<file path="src/rtl/adc_parallel_readout.sv">
`default_nettype none
// ============================================================================
// Module      : adc_parallel_readout
// Description : Reads NUM_CH conversion results from an ADC over its 16-bit
//               parallel bus after each BUSY falling edge, driving the CS/RD
//               strobes. Samples are presented one at a time on a valid/ready
//               stream, tagged with their channel index. A new conversion
//               starting mid-frame aborts the readout and raises a sticky
//               overrun flag.
// Revision    : 1.0 - initial release
// ----------------------------------------------------------------------------
// Ports
//   clk_i          system clock
//   reset_i        asynchronous, active-high reset
//   en_i           enable; low blocks new frames and aborts an active one
//   busy_i         ADC BUSY (asynchronous to clk_i)
//   adc_db_i       ADC parallel data bus
//   adc_cs_n_o     ADC chip select, active low
//   adc_rd_n_o     ADC read strobe, active low
//   sample_o       captured sample
//   chan_o         channel index of sample_o
//   valid_o        sample_o/chan_o valid
//   ready_i        consumer ready
//   frame_done_o   one-cycle pulse after a complete frame
//   overrun_o      sticky overrun flag
//   overrun_clr_i  clears overrun_o (a simultaneous set wins)
// ============================================================================
module adc_parallel_readout #(
    parameter int NUM_CH         = 8,
    parameter int RD_LOW_CYCLES  = 3,
    parameter int RD_HIGH_CYCLES = 2
) (
    input  logic        clk_i,
    input  logic        reset_i,
    input  logic        en_i,
    input  logic        busy_i,
    input  logic [15:0] adc_db_i,
    output logic        adc_cs_n_o,
    output logic        adc_rd_n_o,
    output logic [15:0] sample_o,
    output logic [2:0]  chan_o,
    output logic        valid_o,
    input  logic        ready_i,
    output logic        frame_done_o,
    output logic        overrun_o,
    input  logic        overrun_clr_i
);

    // Phase counter only needs to reach the longer of the two strobe phases.
    localparam int c_CNT_MAX = (RD_LOW_CYCLES > RD_HIGH_CYCLES) ? RD_LOW_CYCLES : RD_HIGH_CYCLES;
    localparam int c_CNT_W   = (c_CNT_MAX > 1) ? $clog2(c_CNT_MAX) : 1;

    localparam logic [c_CNT_W-1:0] c_LOW_LAST  = c_CNT_W'(RD_LOW_CYCLES - 1);
    localparam logic [c_CNT_W-1:0] c_HIGH_LAST = c_CNT_W'(RD_HIGH_CYCLES - 1);
    localparam logic [c_CNT_W-1:0] c_CNT_ONE   = c_CNT_W'(1);
    localparam logic [2:0]         c_LAST_CH   = 3'(NUM_CH - 1);

    typedef enum logic [1:0] {
        S_IDLE    = 2'd0,
        S_RD_LOW  = 2'd1,
        S_STALL   = 2'd2,
        S_RD_HIGH = 2'd3
    } state_t;

    state_t               r_state;
    state_t               w_state_nxt;
    logic [c_CNT_W-1:0]   r_cnt;
    logic [c_CNT_W-1:0]   w_cnt_nxt;
    logic [2:0]           r_ch;
    logic [2:0]           w_ch_nxt;
    logic                 w_capture;
    logic                 w_frame_done_nxt;
    logic                 w_overrun_set;

    logic                 r_busy_meta;
    logic                 r_busy_s;
    logic                 r_busy_d;
    logic                 w_fall;
    logic                 w_rise;
    logic                 w_slot_free;

    logic                 r_cs_n;
    logic                 r_rd_n;
    logic [15:0]          r_sample;
    logic [2:0]           r_chan;
    logic                 r_valid;
    logic                 r_frame_done;
    logic                 r_overrun;

    // ------------------------------------------------------------------------
    // BUSY synchronizer plus one history flop for edge detection
    // ------------------------------------------------------------------------
    always_ff @(posedge clk_i or posedge reset_i) begin
        if (reset_i) begin
            r_busy_meta <= 1'b0;
            r_busy_s    <= 1'b0;
            r_busy_d    <= 1'b0;
        end else begin
            r_busy_meta <= busy_i;
            r_busy_s    <= r_busy_meta;
            r_busy_d    <= r_busy_s;
        end
    end

    assign w_fall = r_busy_d & ~r_busy_s;
    assign w_rise = ~r_busy_d & r_busy_s;

    // The output slot can take a new sample if it is empty or being drained
    // on this very edge.
    assign w_slot_free = ~r_valid | ready_i;

    // ------------------------------------------------------------------------
    // FSM state register
    // ------------------------------------------------------------------------
    always_ff @(posedge clk_i or posedge reset_i) begin
        if (reset_i) begin
            r_state <= S_IDLE;
            r_cnt   <= '0;
            r_ch    <= 3'd0;
        end else begin
            r_state <= w_state_nxt;
            r_cnt   <= w_cnt_nxt;
            r_ch    <= w_ch_nxt;
        end
    end

    // ------------------------------------------------------------------------
    // FSM next state. A new conversion (overrun) outranks an enable drop, and
    // both outrank normal sequencing.
    // ------------------------------------------------------------------------
    always_comb begin
        w_state_nxt      = r_state;
        w_cnt_nxt        = r_cnt;
        w_ch_nxt         = r_ch;
        w_capture        = 1'b0;
        w_frame_done_nxt = 1'b0;
        w_overrun_set    = 1'b0;

        if ((r_state != S_IDLE) && w_rise) begin
            w_state_nxt   = S_IDLE;
            w_overrun_set = 1'b1;
        end else if ((r_state != S_IDLE) && !en_i) begin
            w_state_nxt = S_IDLE;
        end else begin
            case (r_state)
                S_IDLE: begin
                    if (w_fall && en_i) begin
                        w_state_nxt = S_RD_LOW;
                        w_cnt_nxt   = '0;
                        w_ch_nxt    = 3'd0;
                    end
                end
                S_RD_LOW: begin
                    if (r_cnt == c_LOW_LAST) begin
                        if (w_slot_free) begin
                            w_capture   = 1'b1;
                            w_state_nxt = S_RD_HIGH;
                            w_cnt_nxt   = '0;
                        end else begin
                            w_state_nxt = S_STALL;
                        end
                    end else begin
                        w_cnt_nxt = r_cnt + c_CNT_ONE;
                    end
                end
                S_STALL: begin
                    // rd_n stays low so the ADC keeps driving the result.
                    if (w_slot_free) begin
                        w_capture   = 1'b1;
                        w_state_nxt = S_RD_HIGH;
                        w_cnt_nxt   = '0;
                    end
                end
                S_RD_HIGH: begin
                    if (r_cnt == c_HIGH_LAST) begin
                        w_cnt_nxt = '0;
                        if (r_ch == c_LAST_CH) begin
                            w_state_nxt      = S_IDLE;
                            w_frame_done_nxt = 1'b1;
                        end else begin
                            w_ch_nxt    = r_ch + 3'd1;
                            w_state_nxt = S_RD_LOW;
                        end
                    end else begin
                        w_cnt_nxt = r_cnt + c_CNT_ONE;
                    end
                end
                default: begin
                    w_state_nxt = S_IDLE;
                end
            endcase
        end
    end

    // ------------------------------------------------------------------------
    // Registered outputs. Strobes are decoded from the next state so they are
    // glitch-free flop outputs aligned with the state they belong to.
    // ------------------------------------------------------------------------
    always_ff @(posedge clk_i or posedge reset_i) begin
        if (reset_i) begin
            r_cs_n       <= 1'b1;
            r_rd_n       <= 1'b1;
            r_sample     <= 16'd0;
            r_chan       <= 3'd0;
            r_valid      <= 1'b0;
            r_frame_done <= 1'b0;
            r_overrun    <= 1'b0;
        end else begin
            r_cs_n       <= (w_state_nxt == S_IDLE);
            r_rd_n       <= !((w_state_nxt == S_RD_LOW) || (w_state_nxt == S_STALL));
            r_frame_done <= w_frame_done_nxt;

            if (w_overrun_set) begin
                r_overrun <= 1'b1;
            end else if (overrun_clr_i) begin
                r_overrun <= 1'b0;
            end

            if (w_capture) begin
                r_sample <= adc_db_i;
                r_chan   <= r_ch;
                r_valid  <= 1'b1;
            end else if (ready_i) begin
                r_valid <= 1'b0;
            end
        end
    end

    assign adc_cs_n_o   = r_cs_n;
    assign adc_rd_n_o   = r_rd_n;
    assign sample_o     = r_sample;
    assign chan_o       = r_chan;
    assign valid_o      = r_valid;
    assign frame_done_o = r_frame_done;
    assign overrun_o    = r_overrun;

endmodule
`default_nettype wire

</file>
<file path="config.mk">
export PLATFORM = ihp-sg13g2
export DESIGN_NAME = adc_parallel_readout
export DESIGN_NICKNAME = d
export VERILOG_FILES = /design/src/rtl/adc_parallel_readout.sv
export SDC_FILE = /design/constraint.sdc
export NUM_CORES = 1
export LEC_CHECK = 0
export ABC_AREA = 1
export BUFFER_PORTS_ARGS = -buffer_cell sg13g2_buf_2
export CAP_MARGIN = 20
export CORE_AREA = 20 20 94 97
export CTS_BUF_LIST = sg13g2_buf_2
export DETAILED_ROUTE_END_ITERATION = 8
export DIE_AREA = 0 0 114 117
export MAX_ROUTING_LAYER = Metal4
export PLACE_DENSITY = 0.9
export SETUP_SLACK_MARGIN = 0.5
export SLEW_MARGIN = 20
export SYNTH_ARGS = -nofsm -noshare
export SYNTH_HDL_FRONTEND = slang
export SYNTH_SLANG_ARGS = --single-unit
</file>
<file path="constraint.sdc">
create_clock -name clk_i -period 1.6 [get_ports clk_i]
set_clock_uncertainty 0.1 [all_clocks]
set_input_delay 0.4 -clock clk_i [delete_from_list [all_inputs] [get_ports clk_i]]
set_output_delay 0.4 -clock clk_i [all_outputs]
set_load 0.01 [all_outputs]
</file>
==> out/results.tsv, run 1 <==
metric	value	unit
rsz0062_at_grt	true	
regArea	1680	sq um
crit_required	1.61	ns
syn_inst	177	
fin_area	3530	sq um
ctsHtreeMaxLevel	3	
syn-cell-area	2790	sq um
drtAntennaViolNets	0	
insertion_delay	0.24	ns
irDropWorstVdd	9110	uV
core-area	5270	sq um
drt_wl_total	5.82	mm
share_comb_of_total_power	30.8	%
crit_path_start_kind	flip-flop	
yosys_warnings	1	
cts_root_buffer	buf_2	
min-delay-start	r_busy_meta	
nWellTaps	0	
dr.pass1.iters	4	
leakage	135	nW
syn-num-nets	199	
grt_pass1_wl	8.50	mm
routed_via_density	5.34	
critical_path_class	flip-flop to flip-flop	
clockBufferDepth	2	
yosysUniqueCellTypes	19	
hold_violations	0	
clock_sinks	34	
port_buffers	45	
drive_gt1_share	35.9	%
multi_input_area	869	sq um
p_per_area	812	nW/um^2
place_area	3200	sq um
fin_crit	1.13	ns
grt_use_total	8.30	%
setup_viol	0	
critPathCaptureType	flip-flop	
dp_hpwl	4.12	mm
final_util	67.0	%
pwr-share-clk	10.9	%
die_area	13300	sq um
worstPathArrival	1.13	ns
worst-path-max-fanout	7	
fin_setup_tns	0	ns
drv_fanout	0	
p_int	2.06	mW
hp-class	flip-flop to flip-flop	
slew_viol_final	0	
grt_pass1_vias	1324	
outcome	finished, final reports clean	
power.switching	811	uW
overflow	0	
num_rows	19	
power	2.87	mW
avgSynthCellArea	15.8	sq um
worst_slew_pin_slew	0.237	ns
fill_cells	240	
dr_total_vias	1382	
initialDrtViolationCount	121	
cts_tree	built	
timing.fmax	0.887	GHz
r2r_start	r_state[0]	
swShare	28.2	%
period_share	70.4	%
grt_max_degree	9	
ys_ff_latch	34	
syn2layout_area_growth	26.5	%
crit_start	r_state[0]	
layout.nets	277	
pwr-share-seq	58.2	%
gp_congestion	0.665	
seq_area_frac_synth	59.6	%
initial_core_util	53.0	%
slew_headroom	90.5	%
antenna_found_initial	0	
remaining_drc_errors	0	
cts_made_buffers	9	
fp.dieW	114	um
wire_per_inst	22.5	um
path_clk_slew	0.06	ns
ios	46	
maxCapViolCount	0	
die_h	117	um
num_antenna_cells	0	
==> power groups by stage <==
| stage | Clock, mW | Sequential, mW | Combinational, mW |
|---|---|---|---|
| CTS | 0.323 | 1.67 | 0.765 |
| detailed placement | 0 | 1.67 | 0.733 |
| global placement | 0 | 1.67 | 0.692 |
| global route | 0.365 | 1.68 | 0.980 |
| finish | 0.313 | 1.67 | 0.885 |
| floorplan | 0 | 1.70 | 0.446 |
==> final timing paths <==
check,slack [ns],to,cells past startpoint
setup / recovery,0.47,sample_o[10],8
hold / removal,0.1,r_busy_s,0
setup reg to reg,0.47,sample_o[10],8
hold reg to reg,0.1,r_busy_s,0
max in group asynchronous,0.78,adc_rd_n_o,3
min in group asynchronous,0.31,valid_o,2
==> cell usage after synthesis, drive strengths merged <==
master	instances	area share [%]
nor2b	1	0.32
a22oi	1	0.39
inv	39	7.9
and2	1	0.32
nor2	10	3.1
nand2b	1	0.32
dfrbpq	34	60
buf	5	2.9
nand3	6	1.9
a21oi	5	1.6
or3	1	0.45
nand2	45	12
o21ai	26	8.4
nor3	2	0.65
==> worst max-delay path, stage by stage, from the launching register on <==
cell	delay, ns
dfrbpq_2	0.23
inv_2	0.05
nor2_2	0.09
nand2_2	0.07
nand2_2	0.04
nand3_1	0.09
buf_4	0.12
buf_2	0.11
o21ai_1	0.10
==> kinds of logic (layout without fill, tap and decap cells) <==
| group | Yosys count | count (layout) | share of synthesized area, % |
|---|---|---|---|
| and+or+nand+nor | 67 | 67 | 19.2 |
| buffers and inverters | 44 | 126 | 10.7 |
| AOI/OAI and AO/OA | 32 | 32 | 10.5 |
| DFF | 34 | 34 | 59.6 |
==> per-layer routing <==
layer	routed length, um	global-route usage [%]	vias up
Metal1	-	-	723
Metal2	3420	16.8	609
Metal3	2150	8.07	50
Metal4	252	0.105	0
Metal5	0	-	-
==> sequential cells by signal, indices dropped and copies added (netlist names) <==
signal	cells
r_ch	3
frame_done_o	1
r_busy_meta	1
r_busy_d	1
adc_cs_n_o	1
sample_o	16
overrun_o	1
r_state	2
adc_rd_n_o	1
valid_o	1
r_busy_s	1
r_cnt	2
chan_o	3
==> timing repair <==
item	in CTS	in global routing
pin swaps	0	14
setup buffers	2	15
cloned	0	0
hold buffers	0	0
endpoints found under the setup margin	23	24
resized for setup	10	20
==> final cells by class <==
cell class | count | share of cell area [%]
Multi-Input combinational cell | 99 | 24.6
Clock inverter | 6 | 0.924
Clock buffer | 9 | 2.31
Sequential cell | 34 | 47.4
Inverter | 39 | 6.47
Timing Repair Buffer | 72 | 18.3
==> cell usage in the layout (no fill, tap or decap) <==
| cell | n |
|---|---|
| a21oi_1 | 4 |
| a21oi_2 | 1 |
| a22oi_1 | 1 |
| and2_2 | 1 |
| buf_1 | 21 |
| buf_2 | 56 |
| buf_4 | 3 |
| buf_8 | 1 |
| dfrbpq_1 | 28 |
| dfrbpq_2 | 6 |
| inv_1 | 36 |
| inv_2 | 9 |
| nand2_1 | 35 |
| nand2_2 | 10 |
| nand2b_1 | 1 |
| nand3_1 | 6 |
| nor2_1 | 4 |
| nor2_2 | 6 |
| nor2b_1 | 1 |
| nor3_1 | 2 |
| o21ai_1 | 26 |
| or3_1 | 1 |
==> metrics by stage <==
| stage | instances | worst slack (ns) | hold WS, ns |
|---|---|---|---|
| after global routing | 259 | 0.372 | 0.0984 |
| after CTS | 244 | 0.496 | 0.0996 |
| after detailed placement | 227 | 0.201 | 0.0845 |
| after global placement | 227 | 0.280 | 0.0845 |
| after floorplan | 177 | 0.495 | 0.0836 |
| final | 259 | 0.473 | 0.0994 |
Power figures use the tool's default switching activity.
==> run 2: changes to the inputs <==
Clock period 1.6 ns to 1.1 ns, I/O delays scaled along.
==> run 2 against run 1 <==
Effect of this change: the run now ends with negative setup slack unresolved; utilization up 9.4 points; final area increased by 14%; wire length rose by 20%; non-clock buffer count increased by 36; register-to-register slack worse by 0.52 ns; combinational power is 110% higher; fmax decreased by 1.4%; die area is the same; power rose by 64%; flip-flop and latch count stayed put; hold slack lost 0.081 ns; clock-buffer cell count stayed put; critical endpoint is now sample_o[14]; highest routed layer unchanged.
==> out/results.tsv, run 2 (synthesis results as in run 1) <==
metric	value	unit	change
outcome	complete, but fails checks		was finished, final reports clean
violations	negative setup slack		
wire_per_inst	23.7	um	was 22.5 um
path_buf_inv	3		unchanged
rrSetupSlack	-0.04	ns	was 0.47 ns
die_h	117	um	unchanged
routed_via_density	5.56		was 5.34
irDropWorstVdd	15100	uV	was 9110 uV
layout.nets	313		was 277
num_rows	19		unchanged
antenna_found_initial	0		unchanged
hold_violations	0		unchanged
period_share	104	%	was 70.4%
grt_max_degree	9		unchanged
num_antenna_cells	0		unchanged
drt_wl_total	6.99	mm	was 5.82 mm
cts_tree	built		unchanged
largest_register_ffs	16		unchanged
leakage	117	nW	was 135 nW
crit_family	buffers and inverters		was simple AND/OR/NAND/NOR gates
ctsHtreeMaxLevel	3		unchanged
ios	46		unchanged
grt_use_total	9.43	%	was 8.30%
cts_root_buffer	buf_2		unchanged
dr.pass1.iters	4		unchanged
crit_path_start_kind	flip-flop		unchanged
p_per_area	1170	nW/um^2	was 812 nW/um^2
insertion_delay	0.24	ns	about the same
drtAntennaViolNets	0		unchanged
drive_gt1_share	44.7	%	was 35.9%
fin_crit	1.14	ns	was 1.13 ns
dp_hpwl	4.13	mm	was 4.12 mm
clock_sinks	34		unchanged
crit_cells	8		unchanged
fill_cells	192		was 240
fin_ws	-0.0434	ns	was 0.473 ns
slew_headroom	92.3	%	was 90.5%
critPathCaptureType	flip-flop		unchanged
cp_slowest_cell	dfrbpq_2		unchanged
slew_viol_final	0		unchanged
mostFrequentLayoutCells	buf_2, buf_1, inv_1		was buf_2, inv_1, nand2_1
dr_total_vias	1640		was 1382
timing.fmax	0.875	GHz	was 0.887 GHz
overflow	0		unchanged
nWellTaps	0		unchanged
critical_path_class	flip-flop to flip-flop		unchanged
maxCapViolCount	0		unchanged
die_area	13300	sq um	unchanged
layout_commonest_cell	buf_2		unchanged
hp-class	input port to flip-flop		was flip-flop to flip-flop
hold_buffers	0		unchanged
setup_viol	5		was 0
initial_core_util	53.0	%	unchanged
path_cells	buf_8 > nor2_2 > nand2_2 > nand2_2 > nand3_1 > buf_4 > buf_8 > o21ai_1		was inv_2 > nor2_2 > nand2_2 > nand2_2 > nand3_1 > buf_4 > buf_2 > o21ai_1
ff2ff_path_depth	8		unchanged
crit_required	1.10	ns	was 1.61 ns
worst_slew_pin_slew	0.192	ns	was 0.237 ns
initialDrtViolationCount	129		was 121
rsz0062_at_grt	true		unchanged
remaining_drc_errors	0		unchanged
power	4.71	mW	was 2.87 mW
port_buffers	45		unchanged
gp_congestion	0.609		was 0.665
grt_pass1_wl	9.75	mm	was 8.50 mm
critPathMaxStageDelay	0.22	ns	was 0.23 ns
core-area	5270	sq um	unchanged
grt_pass1_vias	1474		was 1324
syn2layout_area_growth	44.3	%	was 26.5%
worst-path-max-fanout	8		was 7
fp.dieW	114	um	unchanged
cts_made_buffers	9		unchanged
drv_fanout	0		unchanged
holdPathStages	1		was 0
worstPathArrival	1.14	ns	was 1.13 ns
final_util	76.4	%	was 67.0%
clockBufferDepth	2		unchanged
path_clk_slew	0.06	ns	about the same
-- run 2: cell count changes in the layout (fill, tap and decap cells not counted), moves of 6 or more --
cell / delta
buf_1: +22
nand2_1: -9
nand2_2: +9
buf_8: +7
dfrbpq_1: -7
dfrbpq_2: +7
buf_2: +6
-- run 2: where the power goes --
group / switching [mW] / internal (mW)
Sequential: 0.156 / 2.28
Combinational: 0.926 / 0.891
Clock: 0.284 / 0.177
Total: 1.37 / 3.35
-- run 2: area by class of cell --
type | count | area, sq um | share of cell area (%)
flip-flops and latches | 34 | 1690 | 41.9
repair buffers | 108 | 1040 | 25.8
multi-input cells | 99 | 938 | 23.3
inverters | 39 | 250 | 6.21
clock buffers | 9 | 81.6 | 2.03
clock inverters | 6 | 32.7 | 0.810
-- run 2: per-layer routing --
layer   vias up  routed length, um  GRT usage [%]
Metal1      800                  -              -
Metal2      730               4010           19.6
Metal3      110               2400           8.63
Metal4        0                571          0.280
Metal5        -                  0              -
-- run 2: worst register-to-register path, delay by kind of cell (launching register included) --
family                 cells  stage delay (ns)
buffers and inverters      3             0.29
DFF                        1             0.22
and+or+nand+nor            4             0.26
AOI/OAI and AO/OA          1             0.14
-- run 2: what timing repair did --
| item | in CTS | in global routing |
|---|---|---|
| pin swaps | 16 | 14 |
| setup buffers | 30 | 14 |
| gates resized for setup | 37 | 32 |
| gates cloned | 0 | 0 |
| hold endpoints to repair | 0 | 1 |
| endpoints found under the setup margin | 55 | 55 |
-- run 2: worst paths after layout --
| kind | from | endpoint |
|---|---|---|
| min | busy_i | r_busy_meta |
| max in group asynchronous | reset_i | chan_o[1] |
| max | r_state[1] | sample_o[14] |
| min in group asynchronous | reset_i | sample_o[12] |
| max reg2reg | r_state[1] | sample_o[14] |
| min reg2reg | r_busy_meta | r_busy_s |
-- run 2: per-stage QoR --
stage          hold WS, ns  setup WS [ns]  setup TNS, ns  cell area [sq um]  std cells
3_3_place_gp        0.0888         0.0163              0               3300        236
4_1_cts            0.00901         0.0550              0               3760        281
2_1_floorplan       0.0836          0.119              0               2840        177
5_1_grt           -0.00958        -0.0987          -1.36               4030        295
6_report            0.0182        -0.0434        -0.0839               4030        295
3_5_place_dp        0.0850        -0.0196        -0.0634               3300        236
==> run 3: changes to the inputs <==
Settings changed: CORE_AREA 20 20 94 97 to 30 30 104 107, DIE_AREA 0 0 114 117 to 0 0 134 137, SLEW_MARGIN 20 to 15.
==> run 3 against run 2 <==
Effect of this change: the run still ends with negative setup slack unresolved; first-iteration DRC count unchanged; wire length grew 8.3%; flip-flop and latch count stayed put; via count grew 2.9%; register-to-register slack lost 0.02 ns; clock power fell by 1%; combinational power grew 4%; cell count grew 1.4%; clock-buffer cell count did not move; critical path type unchanged; highest routed layer unchanged.
==> out/results.tsv, run 3 (synthesis results as in run 1) <==
metric	value	unit	change
outcome	complete, but fails checks		unchanged
violations	negative setup slack		unchanged
dp_hpwl	4.33	mm	was 4.13 mm
fin_ws	-0.0588	ns	was -0.0434 ns
gp_congestion	0.632		was 0.609
nWellTaps	0		unchanged
rsz0062_at_grt	true		unchanged
critPathMaxStageDelay	0.22	ns	about the same
fill_cells	219		was 192
clockBufferDepth	2		unchanged
cts_tree	built		unchanged
multi_input_area	894	sq um	was 938 sq um
grt_use_total	6.66	%	was 9.43%
fin_crit	1.16	ns	was 1.14 ns
maxCapViolCount	0		unchanged
leakage	130	nW	was 117 nW
p_per_area	1180	nW/um^2	was 1170 nW/um^2
worstPathArrival	1.15	ns	was 1.14 ns
drive_gt1_share	39.8	%	was 44.7%
antenna_found_initial	0		unchanged
ctsHtreeMaxLevel	3		unchanged
timing.fmax	0.863	GHz	was 0.875 GHz
fin_setup_tns	-0.509	ns	was -0.0839 ns
grt_pass1_wl	9.88	mm	was 9.75 mm
fin_area	4080	sq um	was 4030 sq um
critical_path_class	flip-flop to flip-flop		unchanged
slew_headroom	94.8	%	was 92.3%
syn2layout_area_growth	46.0	%	was 44.3%
metal3_length	2.61	mm	was 2.40 mm
layout.nets	317		was 313
place_area	3290	sq um	was 3300 sq um
grt_max_degree	9		unchanged
hp-class	input port to flip-flop		unchanged
die_h	137	um	was 117 um
num_antenna_cells	0		unchanged
wire_per_inst	25.3	um	was 23.7 um
drt_wl_total	7.56	mm	was 6.99 mm
dr_wl_metal4	621	um	was 571 um
wl_metal2	4.33	mm	was 4.01 mm
slew_viol_final	0		unchanged
initial_core_util	50.3	%	was 53.0%
cp_slowest_cell	dfrbpq_2		unchanged
drv_fanout	0		unchanged
hold_violations	0		unchanged
largest_register_ffs	16		unchanged
port_buffers	45		unchanged
crit_required	1.09	ns	was 1.10 ns
cts_made_buffers	9		unchanged
irDropWorstVdd	13500	uV	was 15100 uV
layout_commonest_cell	buf_2		unchanged
hold_buffers	0		unchanged
fp.dieW	134	um	was 114 um
dr_total_vias	1687		was 1640
path_cells	buf_2 > nor2_2 > nand2_2 > nand2_2 > nand3_1 > buf_8 > buf_8 > o21ai_1		was buf_8 > nor2_2 > nand2_2 > nand2_2 > nand3_1 > buf_4 > buf_8 > o21ai_1
cts_root_buffer	buf_2		unchanged
setup_viol	23		was 5
path_clk_slew	0.06	ns	about the same
crit_path_start_kind	flip-flop		unchanged
critPathCaptureType	flip-flop		unchanged
worst_slew_pin_slew	0.131	ns	was 0.192 ns
drtAntennaViolNets	0		unchanged
period_share	105	%	was 104%
routed_via_density	5.64		was 5.56
dr.pass1.iters	4		unchanged
core-area	5550	sq um	was 5270 sq um
regArea	1690	sq um	about the same
ios	46		unchanged
overflow	0		unchanged
initialDrtViolationCount	129		unchanged
clock_sinks	34		unchanged
final_util	73.5	%	was 76.4%
remaining_drc_errors	0		unchanged
insertion_delay	0.23	ns	was 0.24 ns
grt_pass1_vias	1488		was 1474
num_rows	20		was 19
die_area	18400	sq um	was 13300 sq um
worst-path-max-fanout	8		unchanged
mostFrequentLayoutCells	buf_2, buf_1, inv_1		unchanged
## run 3: worst paths after layout
path	endpoint	startpoint	depth (start not counted)	slack (ns)
setup / recovery	sample_o[0]	r_state[1]	8	-0.06
max in group asynchronous	overrun_o	reset_i	4	0.49
hold reg to reg	r_busy_s	r_busy_meta	0	0.10
min in group asynchronous	sample_o[15]	reset_i	2	0.17
setup reg to reg	sample_o[0]	r_state[1]	8	-0.06
hold / removal	r_busy_meta	busy_i	1	0.02
## run 3: through the flow
stage | std cells | power [mW] | hold slack [ns] | setup WS, ns
after detailed placement | 233 | 3.57 | 0.0880 | -0.0188
after floorplan | 177 | 3.13 | 0.0836 | 0.119
after global routing | 299 | 5.06 | -0.00703 | -0.101
after global placement | 233 | 3.52 | 0.0849 | 0.0198
after CTS | 285 | 4.38 | 0.0122 | 0.0715
final | 299 | 4.82 | 0.0238 | -0.0588
## run 3: layer usage
metal,part of all wire [%],global-route usage [%],up-vias
Metal1,-,-,805
Metal2,57,13.7,766
Metal3,35,6.34,116
Metal4,8.2,0,0
Metal5,0,-,-
## run 3: worst max-delay path, delay by kind of cell, from the launching register on
family | cells | cell delay, ns
compound gates | 1 | 0.11
buf+inv | 3 | 0.30
flops | 1 | 0.22
simple gates | 4 | 0.30
## run 3: layout make-up
cell class / instances / area share [%]
Clock buffer: 9 / 2.00
Clock inverter: 6 / 0.800
Inverter: 39 / 5.91
Multi-Input combinational cell: 99 / 21.9
Sequential cell: 34 / 41.5
Timing Repair Buffer: 112 / 27.9
## run 3: report_power, final
group / switching [mW] / internal [mW]
clock: 0.279 / 0.177
combinational: 0.941 / 0.953
sequential: 0.178 / 2.29
## run 3: timing repair
item                                   in CTS  in global routing
setup endpoints to repair                  77                 55
setup buffers                              37                 14
pin swaps                                  14                  8
gates resized for setup                    29                 31
endpoints found under the hold margin       0                  1
